### config.mk
export PLATFORM = ihp-sg13g2
export DESIGN_NAME = digit_window_scroller
export DESIGN_NICKNAME = d
export VERILOG_FILES = /design/src/rtl/digit_window_scroller.sv
export SDC_FILE = /design/constraint.sdc
export NUM_CORES = 1
export LEC_CHECK = 0
export BUFFER_PORTS_ARGS = -buffer_cell sg13g2_buf_2
export CORE_MARGIN = 18
export CORE_UTILIZATION = 35
export DETAILED_ROUTE_END_ITERATION = 10
export MAX_ROUTING_LAYER = Metal4
export SETUP_SLACK_MARGIN = 0.05
export SLEW_MARGIN = 20
export SYNTH_ARGS = -nofsm -noshare
export SYNTH_HDL_FRONTEND = slang
export SYNTH_SLANG_ARGS = --single-unit
### constraint.sdc
create_clock -name clk -period 1.8 [get_ports clk]
set_input_delay 0.27 -clock clk [delete_from_list [all_inputs] [get_ports clk]]
set_output_delay 0.27 -clock clk [all_outputs]
set_load 0.005 [all_outputs]
### src/rtl/digit_window_scroller.sv
// digit_window_scroller: button/tick driven scrolling window over a digit buffer for the 7-segment front end.
module digit_window_scroller #(
    parameter int DIGIT_W     = 4,
    parameter int NUM_DIGITS  = 8,
    parameter int WINDOW      = 4,
    parameter int WRAP        = 1,
    parameter int SYNC_STAGES = 2
) (
    input  logic                             clk,
    input  logic                             reset,
    input  logic                             btn_left,
    input  logic                             btn_right,
    input  logic                             auto_en,
    input  logic                             tick,
    input  logic                             load,
    input  logic [NUM_DIGITS*DIGIT_W-1:0]    load_data,
    output logic [WINDOW*DIGIT_W-1:0]        window_out,
    output logic [$clog2(NUM_DIGITS)-1:0]    pos,
    output logic                             at_left,
    output logic                             at_right,
    output logic                             moved
);
    localparam int PW = $clog2(NUM_DIGITS);
    localparam logic [PW-1:0] MAXP = PW'(NUM_DIGITS - WINDOW);
    localparam logic [PW-1:0] LAST = PW'(NUM_DIGITS - 1);

    typedef enum logic {RIGHT, LEFT} dir_t;

    dir_t                          dir, dir_n;
    logic [SYNC_STAGES-1:0]        sync_l, sync_r;
    logic                          prev_l, prev_r, step_l, step_r;
    logic                          auto_go, turn, go_r, go_l, mv_r, mv_l, changed;
    logic [NUM_DIGITS*DIGIT_W-1:0] digits;
    logic [WINDOW*DIGIT_W-1:0]     win_n;
    logic [PW-1:0]                 pos_n;

    assign step_l  = sync_l[SYNC_STAGES-1] & ~prev_l;
    assign step_r  = sync_r[SYNC_STAGES-1] & ~prev_r;
    assign auto_go = tick & auto_en & ~step_l & ~step_r;
    // ping-pong: at the far end the tick both reverses direction and steps back
    assign turn    = WRAP == 0 && MAXP != 0 && auto_go && (dir == RIGHT ? pos == MAXP : pos == '0);
    assign dir_n   = turn ? (dir == RIGHT ? LEFT : RIGHT) : dir;
    assign go_r    = (step_r & ~step_l) | (auto_go & (dir_n == RIGHT));
    assign go_l    = (step_l & ~step_r) | (auto_go & (dir_n == LEFT));
    assign mv_r    = go_r & (WRAP != 0 || pos != MAXP);
    assign mv_l    = go_l & (WRAP != 0 || pos != '0);
    assign pos_n   = mv_r ? (pos == LAST ? '0 : pos + PW'(1)) :
                     mv_l ? (pos == '0 ? LAST : pos - PW'(1)) : pos;
    assign at_left  = WRAP == 0 && pos == '0;
    assign at_right = WRAP == 0 && pos == MAXP;

    always_comb begin
        win_n = '0;
        for (int i = 0; i < WINDOW; i++)
            win_n[i*DIGIT_W +: DIGIT_W] = digits[((int'(pos) + i) % NUM_DIGITS)*DIGIT_W +: DIGIT_W];
    end

    always_ff @(posedge clk or posedge reset) begin
        if (reset) begin
            sync_l     <= '0;
            sync_r     <= '0;
            prev_l     <= 1'b0;
            prev_r     <= 1'b0;
            digits     <= '0;
            pos        <= '0;
            dir        <= RIGHT;
            changed    <= 1'b0;
            moved      <= 1'b0;
            window_out <= '0;
        end else begin
            sync_l     <= {sync_l[SYNC_STAGES-2:0], btn_left};
            sync_r     <= {sync_r[SYNC_STAGES-2:0], btn_right};
            prev_l     <= sync_l[SYNC_STAGES-1];
            prev_r     <= sync_r[SYNC_STAGES-1];
            window_out <= win_n;
            moved      <= changed;
            if (load) begin
                digits  <= load_data;
                pos     <= '0;
                dir     <= RIGHT;
                changed <= 1'b1;
            end else begin
                pos     <= pos_n;
                dir     <= dir_n;
                changed <= mv_r | mv_l;
            end
        end
    end
endmodule
### ihp-sg13g2_excerpts/config.mk
# From ihp-sg13g2/config.mk (excerpt)
# A value set with ?= is a default, which the design's own settings replace.
export DONT_USE_CELLS += \
sg13g2_lgcp_1 \
sg13g2_sighold \
sg13g2_slgcp_1 \
sg13g2_dfrbp_2
export MIN_ROUTING_LAYER    ?= Metal2
export MAX_ROUTING_LAYER    ?= Metal5
### ihp-sg13g2_excerpts/tech.lef
# From ihp-sg13g2/lef/sg13g2_tech.lef (excerpt)
LAYER Metal2
  TYPE ROUTING ;
  DIRECTION VERTICAL ;
  PITCH 0.48 ;
  WIDTH 0.20 ;
END Metal2
LAYER Metal3
  TYPE ROUTING ;
  DIRECTION HORIZONTAL ;
  PITCH 0.42 ;
  WIDTH 0.20 ;
END Metal3
LAYER Metal4
  TYPE ROUTING ;
  DIRECTION VERTICAL ;
  PITCH 0.48 ;
  WIDTH 0.20 ;
END Metal4
LAYER Metal5
  TYPE ROUTING ;
  DIRECTION HORIZONTAL ;
  PITCH 0.42 ;
  WIDTH 0.20 ;
END Metal5
# From ihp-sg13g2/lef/sg13g2_stdcell.lef (excerpt)
SITE CoreSite
  CLASS CORE ;
  SIZE 0.48 BY 3.78 ;
END CoreSite
### ihp-sg13g2_excerpts/setRC.tcl
# From ihp-sg13g2/setRC.tcl (excerpt)
# kohm/um and pF/um, for estimates until the routed wires are extracted.
set_layer_rc -layer Metal2 -resistance 2.53519E-03 -capacitance 1.69121E-04
set_layer_rc -layer Metal3 -resistance 1.54329E-03 -capacitance 1.82832E-04
set_layer_rc -layer Metal4 -resistance 6.31424E-04 -capacitance 1.66454E-04
set_layer_rc -layer Metal5 -resistance 6.84051E-04 -capacitance 8.57431E-05
set_wire_rc -signal -resistance 2.07259E-03 -capacitance 1.73072E-04
set_wire_rc -clock -resistance 2.48603E-03 -capacitance 1.44812E-04
### ihp-sg13g2_excerpts/cells.lib
/* Parts of the Liberty data used for synthesis and timing (excerpt, values as in the source). It
   holds, for a selection of cell families, the type with the most instances after synthesis of run
   1. It also covers part of the worst setup path after layout of run 1. Some of that path's arcs
   have their delay table, in full. Everything else is left out. */
/* ihp-sg13g2/lib/sg13g2_stdcell_typ_1p20V_25C.lib */
library (sg13g2_stdcell_typ_1p20V_25C) {
  delay_model : table_lookup;
  capacitive_load_unit (1,pf);
  leakage_power_unit : "1pW";
  time_unit : "1ns";
  voltage_unit : "1V";
  nom_temperature : 25;
  nom_voltage : 1.2;
  operating_conditions (sg13g2_stdcell_typ_1p20V_25C) {
    process : 1;
    temperature : 25;
    voltage : 1.2;
  }
  lu_table_template (TIMING_DELAY_7x7ds1) {
    variable_1 : input_net_transition;
    variable_2 : total_output_net_capacitance;
  }
  cell (sg13g2_buf_2) {
    area : 9.072;
    pin (X) {
      direction : "output";
      function : "A";
      max_capacitance : 0.6;
      timing () {
        related_pin : "A";
        timing_sense : positive_unate;
        timing_type : combinational;
        cell_rise (TIMING_DELAY_7x7ds1) {
          index_1 ("0.0186, 0.0966, 0.174, 0.3294, 0.6408, 1.263, 2.5074");
          index_2 ("0.001, 0.0468, 0.078, 0.1296, 0.216, 0.36, 0.6");
          values ( \
            "0.0560683, 0.126202, 0.169967, 0.241918, 0.362315, 0.562233, 0.895548", \
            "0.0935084, 0.164723, 0.20844, 0.280341, 0.400506, 0.601202, 0.934418", \
            "0.117733, 0.190429, 0.234213, 0.306203, 0.42641, 0.626761, 0.960431", \
            "0.152792, 0.229717, 0.272788, 0.344359, 0.46425, 0.664215, 0.997503", \
            "0.200937, 0.287749, 0.330368, 0.401223, 0.520785, 0.719891, 1.05289", \
            "0.26609, 0.368462, 0.411913, 0.48229, 0.601108, 0.800279, 1.13212", \
            "0.354724, 0.48041, 0.528316, 0.600564, 0.719995, 0.917843, 1.24889" \
          );
        }
      }
    }
    pin (A) {
      direction : "input";
      capacitance : 0.00261926;
    }
  }
  cell (sg13g2_dfrbpq_1) {
    area : 48.9888;
    cell_leakage_power : 510.516;
    pin (Q) {
      direction : "output";
      function : "IQ";
      max_capacitance : 0.3;
      timing () {
        related_pin : "CLK";
        timing_sense : non_unate;
        timing_type : rising_edge;
        cell_rise (TIMING_DELAY_7x7ds1) {
          index_1 ("0.0186, 0.0966, 0.174, 0.3294, 0.6408, 1.263, 2.5074");
          index_2 ("0.001, 0.0234, 0.039, 0.0648, 0.108, 0.18, 0.3");
          values ( \
            "0.156312, 0.221556, 0.264872, 0.336742, 0.456284, 0.655461, 0.98727", \
            "0.193883, 0.259702, 0.303134, 0.374646, 0.494267, 0.693571, 1.02603", \
            "0.219552, 0.28525, 0.328671, 0.400172, 0.519756, 0.718981, 1.05283", \
            "0.258003, 0.323679, 0.367198, 0.438686, 0.558207, 0.75734, 1.0894", \
            "0.313349, 0.378983, 0.422406, 0.494019, 0.613563, 0.812697, 1.14462", \
            "0.389671, 0.455303, 0.498808, 0.570266, 0.689911, 0.889149, 1.22102", \
            "0.492522, 0.55849, 0.601935, 0.673454, 0.793027, 0.992345, 1.32417" \
          );
        }
      }
    }
    pin (CLK) {
      direction : "input";
      capacitance : 0.00276968;
    }
    pin (D) {
      direction : "input";
      capacitance : 0.00141962;
    }
    pin (RESET_B) {
      direction : "input";
      capacitance : 0.00508666;
    }
    ff (IQ,IQN) {
      clear : "RESET_B'";
      clocked_on : "CLK";
      next_state : "D";
    }
  }
  cell (sg13g2_mux2_1) {
    area : 18.144;
    cell_leakage_power : 246.339;
    pin (X) {
      direction : "output";
      function : "(!S*A0)+(S*A1)";
      max_capacitance : 0.3;
    }
    pin (A0) {
      direction : "input";
      capacitance : 0.00278055;
    }
    pin (A1) {
      direction : "input";
      capacitance : 0.00288461;
    }
    pin (S) {
      direction : "input";
      capacitance : 0.00505031;
    }
  }
  cell (sg13g2_or2_1) {
    area : 9.072;
    cell_leakage_power : 114.895;
    pin (X) {
      direction : "output";
      function : "(A+B)";
      max_capacitance : 0.3;
    }
    pin (A) {
      direction : "input";
      capacitance : 0.00246875;
    }
    pin (B) {
      direction : "input";
      capacitance : 0.00229712;
    }
  }
}
The excerpt's cells in the synthesized netlist of run 1
Cells by type
  mux2_1: number 64, total area 1161.2 µm²
  dfrbpq_1: number 59, total area 2890.3 µm²
  or2_1: number 13, total area 117.9 µm²
  buf_2: number 6, total area 54.4 µm²
  other types (19): number 78, total area 1137.3 µm²
  total: number 220, total area 5361.2 µm²

Worst setup path after layout of run 1, arc by arc
With extracted wires. A load is pins plus wire; the timer also models wire resistance, so a delay can differ from the table's value at that load.
Launch
  path type: flip-flop to output port
  clock arrival at the launching flip-flop: 0.3319 ns
Arc by arc
  dfrbpq_1: pins CLK->Q, transitions rise->rise, wire delay to the input 0.0000 ns, input slew 0.0297 ns, fanout 8, load capacitance 0.0383 pF, arc delay 0.2680 ns
  buf_1: pins A->X, transitions rise->rise, wire delay to the input 0.0003 ns, input slew 0.1601 ns, fanout 7, load capacitance 0.0521 pF, arc delay 0.2464 ns
  buf_2: pins A->X, transitions rise->rise, wire delay to the input 0.0008 ns, input slew 0.2168 ns, fanout 1, load capacitance 0.0110 pF, arc delay 0.1434 ns
End of the path
  data arrival time: 0.9912 ns
  data required time: 1.5300 ns
  path slack: 0.5388 ns

==> impl_metrics.tcl, run 1 <==
set metrics [dict create \
    max_stage_delay_ps 270 \
    final_area_um2 6390 \
    numCtsBuffers 17 \
    synth_compound_area_frac 0.0537 \
    grt_max_degree 17 \
    run_status "finished with violations" \
    fin_util 0.428 \
    detail-route-antenna-nets 0 \
    first_global_vias 2185 \
    p_int_mw 3.01 \
    crit_start "pos[1]" \
    stdcell_count 321 \
    whs_ps 126 \
    pwr-share-clk 0.284 \
    yosysSeqAreaShare 0.539 \
    num_vias 2004 \
    irDropWorstVdd_v 0.00726 \
    yosys-top-cells-count "64 x mux2_1, 59 x dfrbpq_1, 13 x or2_1" \
    cts.clk_slew.worst_paths_ps 30 \
    r2r_setup_slack_ps 620 \
    dp.cells 297 \
    synth_area_um2 5360 \
    start_kind "flip-flop" \
    clockBufferDepth 2 \
    dieArea_um2 25500 \
    worstRegToRegCells 5 \
    io_buffer_count 58 \
    required_ps 1530 \
    fin_crit_sh 0.701 \
    dr.pass1.iters 4 \
    power.density_nw_per_um2 578 \
    p_leak_nw 573 \
    finalWorstPathRequiredPeriod_ps 1260 \
    nNetsFinal 357 \
    dp_hpwl_um 7550 \
    diodes 0 \
    synthFlopType "dfrbpq_1" \
    clkLatencyLatePin_ps 330 \
    finalSetupViolations 0 \
    hp-class "input port to flip-flop" \
    avgRoutedWirePerCell_um 30.7 \
    worst_hold_path.endpoint "digits[5]" \
    p_sw_uw 679 \
    ys_ff_latch 59 \
    cp.arrival_ps 990 \
    synth_most_common_cell "mux2_1" \
    netlist_top_cells_area "dfrbpq_1 54%, mux2_1 22%, mux4_1 8.5%" \
    synth_top_area_cell "dfrbpq_1" \
    core_um2 14900 \
    holdCritStartpoint "load_data[5]" \
    worstMarginPinSlew_ps 305 \
    boundaryPins 61 \
    crit_path_cell_trace "buf_1 -> buf_2" \
    worstHoldPathCells 2 \
    hold_viol 0 \
    grt_use_total 0.0754 \
    pwr-share-comb 0.157 \
    violations "max-fanout violations" \
    crit_type "flip-flop to output pin" \
    pwr-share-seq 0.559 \
    clock_sinks 59 \
    ys_warn_count 1 \
    clock_skew_ps 10.6 \
    ctsRootBufferMaster "buf_4" \
    grt_pass1_wl_um 15100 \
    r2r-end "window_out[1]" \
    crit_family "buffers and inverters" \
    die_x_um 160 \
    r2r_start "pos[0]" \
    num_rows 32 \
    cp_max_fo 8 \
    syn_inst 220 \
    synth_cell_types 23 \
    drv_fanout 1 \
    fin_tns_setup_ps 0 \
    netSwitchingFraction 0.184 \
    finalWirelength_um 9850 \
    placed_area_um2 5940 \
    cts_htree_levels 4 \
    max_cap_violations 0 \
    muxShareOfSynthArea 0.302 \
    n_tap_cell 0 \
    antenna_found_initial 0 \
    slew_headroom 0.878 \
    drt_iter0_markers 103 \
    syn_area_per_cell_um2 24.4 \
    drc 0 \
    via_per_inst 6.24 \
    gr-total-overflow 0 \
    cts_tree "done" \
    start_util 0.359 \
    rsz0062_at_grt "false" \
    synth_top_area_frac 0.539 \
    max_freq_mhz 793 \
    yosys.area_share.xor_xnor 0.00271 \
    die_h_um 160 \
    slew_viol_final 0 \
    path_buf_inv 2 \
    area_delta_synth_final_pct 19.2 \
    synth_comb_area_leader "multiplexers" \
    synth-simple-area-share 0.0585 \
    cp-end-kind "output pin" \
    drive_above_1_share 0.237 \
    cpMaxStageDelayCell "dfrbpq_1" \
    place.gp.congestion 0.627 \
]
==> worst max path at each step <==
stage	slack (ps)	end	depth (start not counted)
6_report	540	pos[1]	2
5_1_grt	430	pos[1]	2
4_1_cts	510	pos[1]	2
3_5_place_dp	630	window_out[1]	5
3_3_place_gp	640	window_out[2]	5
2_1_floorplan	290	changed	1
==> final cells by class <==
| cell class | instances | area [um2] |
|---|---|---|
| Clock buffer | 17 | 392 |
| Multi-Input combinational cell | 140 | 2240 |
| Sequential cell | 59 | 2890 |
| Fill cell | 897 | 8530 |
| Inverter | 3 | 16.3 |
| Timing Repair Buffer | 95 | 813 |
| Clock inverter | 5 | 27.2 |
| Tie cell | 2 | 14.5 |
==> power by group through the flow <==
stage / registers [mW] / logic [mW] / clock network, mW
floorplan: 2.05 / 0.411 / 0
global placement: 2.08 / 0.580 / 0
detailed placement: 2.08 / 0.583 / 0
CTS: 2.07 / 0.586 / 1.07
global route: 2.09 / 0.637 / 1.13
finish: 2.07 / 0.579 / 1.05
==> state kept, by name, indices dropped and copies added, names as in the netlist <==
name	count
changed	1
digits	32
moved	1
pos	3
prev_l	1
prev_r	1
sync_l	2
sync_r	2
window_out	16
==> cells by family (layout without fill, tap and decap cells) <==
group,Yosys count,after routing
buffers and inverters,20,120
other,1,2
multiplexers,76,76
XOR/XNOR,1,1
AO/OA/AOI/OAI,27,27
flip-flops,59,59
AND/OR/NAND/NOR,36,36
==> per-stage QoR <==
step                      setup WS [ps]  power, mW
after floorplan                     287       2.47
after global placement              641       2.66
after detailed placement            630       2.66
after CTS                           513       3.73
after global routing                433       3.86
final                               539       3.69
==> placed cells by master (no fill, tap or decap) <==
cell and count:
tielo 2, buf_4 1, buf_1 35, a21o_1 1, nor2_2 1, mux2_1 64
and2_1 3, nor2b_1 4, nor2_1 8, buf_8 16, inv_1 8, dlygate4sd3_1 2
xnor2_1 1, a221oi_1 4, or2_1 13, buf_2 58, o21ai_1 10, dfrbpq_1 59
a22oi_1 10, mux4_1 12, nand3_1 2, nand2b_1 5, a21oi_1 2
==> timing repair <==
action	in CTS	in global routing
hold buffers	0	2
endpoints found under the hold margin	0	2
gates resized for setup	0	0
setup buffers	0	0
==> layer usage <==
metal	vias to the layer above	global-route usage	wire length (um)
Metal1	1063	-	-
Metal2	907	0.132	4940
Metal3	34	0.0895	4700
Metal4	0	0	208
Metal5	-	-	0
Power figures use the tool's default switching activity.
==> run 2: changes to the inputs <==
==> constraint.sdc (replaced) <==
create_clock -name clk -period 1.08 [get_ports clk]
set_input_delay 0.162 -clock clk [delete_from_list [all_inputs] [get_ports clk]]
set_output_delay 0.162 -clock clk [all_outputs]
set_load 0.005 [all_outputs]
==> impl_metrics.tcl, run 2 (synthesized netlist as in run 1, its figures left out) <==
set metrics [dict create \
    run_status "finished with violations" \
    violations "max-fanout violations" \
    hold_viol 0 \
    crit_type "flip-flop to flip-flop" \
    via_per_inst 6.01 \
    wl_metal3_um 4740 \
    diodes 0 \
    start_util 0.359 \
    final_cell_mix "64 x mux2_1, 61 x buf_2, 56 x dfrbpq_1, 36 x buf_1, 29 x buf_8" \
    drt_iter0_markers 145 \
    cp.arrival_ps 1210 \
    die_h_um 160 \
    max_stage_delay_ps 230 \
    clkLatencyLatePin_ps 330 \
    finalWirelength_um 10300 \
    detail-route-antenna-nets 0 \
    finalWorstPathRequiredPeriod_ps 997 \
    finalSetupViolations 0 \
    clockBufferDepth 2 \
    fin_util 0.483 \
    grt_use_total 0.0764 \
    irDropWorstVdd_v 0.0196 \
    slew_viol_final 0 \
    dr_wl_metal4_um 112 \
    grt_pass1_wl_um 15400 \
    antenna_found_initial 0 \
    cts_htree_levels 4 \
    die_x_um 160 \
    rsz0062_at_grt "true" \
    clock_sinks 59 \
    reg_top3 "digits x32, window_out x16, pos x3" \
    dieArea_um2 25500 \
    drc 0 \
    numCtsBuffers 17 \
    cpMaxStageDelayCell "dfrbpq_2" \
    grt_max_degree 17 \
    final_common_cell "mux2_1" \
    fin_tns_setup_ps 0 \
    avgRoutedWirePerCell_um 28.4 \
    cts_tree "done" \
    n_tap_cell 0 \
    area_delta_synth_final_pct 34.5 \
    largest_reg_flops 32 \
    metal2_length_um 5470 \
    cp_max_fo 6 \
    gr-total-overflow 0 \
    highest_layer "Metal4" \
    fin_crit_sh 0.923 \
    max_freq_mhz 1000 \
    drv_fanout 1 \
    fillers 835 \
    start_kind "flip-flop" \
    worstMarginPinSlew_ps 215 \
    max_cap_violations 0 \
    first_global_vias 2305 \
    num_rows 32 \
    io_buffer_count 58 \
    hp-class "input port to flip-flop" \
    boundaryPins 61 \
    power.density_nw_per_um2 887 \
    clock_skew_ps 4.78 \
    num_vias 2180 \
    core_um2 14900 \
    dp_hpwl_um 7760 \
    required_ps 1290 \
    drive_above_1_share 0.289 \
    cp-end-kind "flip-flop" \
    cts.clk_slew.worst_paths_ps 30 \
    nNetsFinal 399 \
    regMostFlops "digits" \
    place.gp.congestion 0.616 \
    slew_headroom 0.914 \
    ctsRootBufferMaster "buf_4" \
    crit_path_cell_trace "buf_8 -> and2_2 -> a221oi_1 -> a22oi_1 -> or2_1" \
    dr.pass1.iters 4 \
    p_leak_nw 543 \
]
## run 2: final timing paths
path                          startpoint       endpoint  slack [ps]  cells after the start
setup / recovery                  pos[0]  window_out[7]          80                      5
hold / removal             load_data[23]     digits[23]          20                      2
setup reg to reg                  pos[0]  window_out[7]          80                      5
hold reg to reg                sync_r[0]      sync_r[1]         190                      0
max in group asynchronous          reset      digits[0]         650                      4
min in group asynchronous          reset     digits[26]          90                      2
## run 2: where the power goes
part | total, mW | internal (mW) | switching, mW
Clock | 1.75 | 1.13 | 0.617
Sequential | 3.45 | 3.31 | 0.140
Combinational | 1.20 | 0.784 | 0.420
Total | 6.40 | 5.22 | 1.18
## run 2: metrics by stage
step	instances	power, mW	setup WS [ps]	hold slack (ps)	instance area, um2
floorplan	221	4.11	134	184	5370
global placement	303	4.49	7.55	185	6110
detailed placement	303	4.50	14.2	187	6110
CTS	332	6.31	20.3	2.20	6640
global route	363	6.67	10.9	-2.95	7210
finish	363	6.40	82.7	16.6	7210
## run 2: layout make-up
type                       count  area [um2]  area share
sequential                    59        2900       0.402
multi-input combinational    140        2250       0.312
timing repair buffer         137        1610       0.224
clock buffer                  17         392      0.0543
clock inverter                 5        27.2     0.00377
inverter                       3        18.1     0.00252
tie                            2        14.5     0.00201
## run 2: routing by layer
layer | vias to the layer above | GRT usage
Metal3 | 37 | 0.0921
Metal5 | - | -
Metal1 | 1154 | -
Metal4 | 0 | 0
Metal2 | 989 | 0.132
## run 2: repair_timing
| item | 4_1_cts | 5_1_grt |
|---|---|---|
| setup buffers | 5 | 11 |
| hold buffers | 2 | 20 |
| cloned | 0 | 0 |
| endpoints found under the hold margin | 2 | 20 |
| endpoints found under the setup margin | 13 | 18 |
| resized for setup | 12 | 19 |
| pin swaps | 1 | 6 |
## run 2: critical path: cells and delay by family, from the launching register on
kind / cells / cell delay [ps]
flip-flops: 1 / 230
AO/OA/AOI/OAI: 2 / 310
buffers and inverters: 1 / 100
AND/OR/NAND/NOR: 2 / 240
==> run 3: changes to the inputs <==
==> constraint.sdc (replaced) <==
create_clock -name clk -period 1.3 [get_ports clk]
set_input_delay 0.195 -clock clk [delete_from_list [all_inputs] [get_ports clk]]
set_output_delay 0.195 -clock clk [all_outputs]
set_load 0.005 [all_outputs]
==> impl_metrics.tcl, run 3 (synthesized netlist as in run 1, its figures left out) <==
set metrics [dict create \
    cts_tree "done" \
    power.density_nw_per_um2 795 \
    cp.arrival_ps 960 \
    regMostFlops "digits" \
    gr-total-overflow 0 \
    cp-end-kind "output pin" \
    diodes 0 \
    via_per_inst 6.37 \
    fin_util 0.432 \
    cpMaxStageDelayCell "dfrbpq_2" \
    ctsRootBufferMaster "buf_4" \
    n_tap_cell 0 \
    max_cap_violations 0 \
    clock_sinks 59 \
    start_kind "flip-flop" \
    crit_path_cell_trace "buf_1 -> buf_4 -> buf_2" \
    drc 0 \
    largest_reg_flops 32 \
    first_global_vias 2247 \
    cts.clk_slew.worst_paths_ps 30 \
    io_buffer_count 58 \
    place_ws_ps 170 \
    fin_crit_sh 0.890 \
    cp_max_fo 8 \
    drive_above_1_share 0.273 \
    crit_family "buffers and inverters" \
    layout_setup_ws_ps 144 \
    avgRoutedWirePerCell_um 30.2 \
    finalWirelength_um 9730 \
    dieArea_um2 25500 \
    dp_hpwl_um 7770 \
    grt_pass1_wl_um 15000 \
    p_leak_nw 571 \
    finalWorstPathRequiredPeriod_ps 1160 \
    slew_headroom 0.901 \
    violations "max-fanout violations" \
    max_stage_delay_ps 240 \
    irDropWorstVdd_v 0.00499 \
    grt_use_total 0.0747 \
    total_power_mw 5.12 \
    clkLatencyLatePin_ps 330 \
    crit_type "flip-flop to output pin" \
    max_freq_mhz 865 \
    finalSetupViolations 0 \
    area_delta_synth_final_pct 20.2 \
    fillers 897 \
    grt_max_degree 17 \
    drv_fanout 1 \
    run_status "finished with violations" \
    worstMarginPinSlew_ps 247 \
    nNetsFinal 358 \
    slew_viol_final 0 \
    path_buf_inv 3 \
    core_um2 14900 \
    num_rows 32 \
    final_cell_mix "64 x mux2_1, 64 x buf_2, 57 x dfrbpq_1, 27 x buf_1, 17 x buf_8" \
    start_util 0.359 \
    dr.pass1.iters 4 \
    rsz0062_at_grt "true" \
    reg_top3 "digits x32, window_out x16, pos x3" \
    hp-class "input port to flip-flop" \
    antenna_found_initial 0 \
    die_x_um 160 \
    clock_skew_ps 3.83 \
    drt_iter0_markers 115 \
    clockBufferDepth 2 \
    fin_tns_setup_ps 0 \
    die_h_um 160 \
    numCtsBuffers 17 \
    required_ps 1110 \
    hold_viol 0 \
    cts_htree_levels 4 \
    num_vias 2050 \
    place.gp.congestion 0.637 \
    boundaryPins 61 \
    detail-route-antenna-nets 0 \
]
[run 3: changes by cell type in the layout (fill, tap and decap cells not counted), sizes merged]
cell and change:
buf -21, dlygate4sd3 -20
[run 3: final timing paths]
path                          startpoint             to  slack, ps  cells past startpoint
max reg2reg                       pos[0]  window_out[7]        240                      5
min in group asynchronous          reset      sync_l[0]         90                      2
min                        load_data[10]     digits[10]         50                      2
max in group asynchronous          reset     digits[29]        750                      4
min reg2reg                      changed          moved        200                      0
max                               pos[1]         pos[1]        140                      3
[run 3: worst reg2reg max path: stages, from the launching register on]
cell and delay (ps):
dfrbpq_1 230, buf_1 210, nand2b_1 190, o21ai_1 130
a22oi_1 80, or2_1 120
[run 3: routing by layer]
metal / wire [um] / up-vias / part of all wire / GRT usage
Metal1: - / 1068 / - / -
Metal2: 4950 / 937 / 0.51 / 0.130
Metal3: 4580 / 45 / 0.47 / 0.0894
Metal4: 197 / 0 / 0.020 / 0
Metal5: 0 / - / 0 / -
[run 3: cell type report]
class | instances | area (um2) | area share
Timing Repair Buffer | 96 | 862 | 0.134
Tie cell | 2 | 14.5 | 0.00225
Clock buffer | 17 | 392 | 0.0608
Clock inverter | 5 | 27.2 | 0.00422
Sequential cell | 59 | 2890 | 0.449
Inverter | 3 | 18.1 | 0.00282
Multi-Input combinational cell | 140 | 2240 | 0.347
[run 3: per-stage QoR]
step | hold WS (ps) | cells | area [um2]
2_1_floorplan | 184 | 221 | 5370
3_3_place_gp | 184 | 298 | 5970
3_5_place_dp | 187 | 298 | 5970
4_1_cts | 36.3 | 322 | 6430
5_1_grt | 25.7 | 322 | 6440
6_report | 52.7 | 322 | 6440
[run 3: timing repair]
action | in CTS | in global routing
resized for setup | 2 | 4
endpoints found under the hold margin | 2 | 0
hold buffers | 2 | 0
setup buffers | 0 | 0
setup endpoints to repair | 2 | 3
[run 3: report_power, final]
group / internal, mW / total (mW) / switching, mW
clock network: 0.936 / 1.44 / 0.507
registers: 2.75 / 2.86 / 0.110
logic: 0.502 / 0.820 / 0.318
total: 4.19 / 5.12 / 0.935
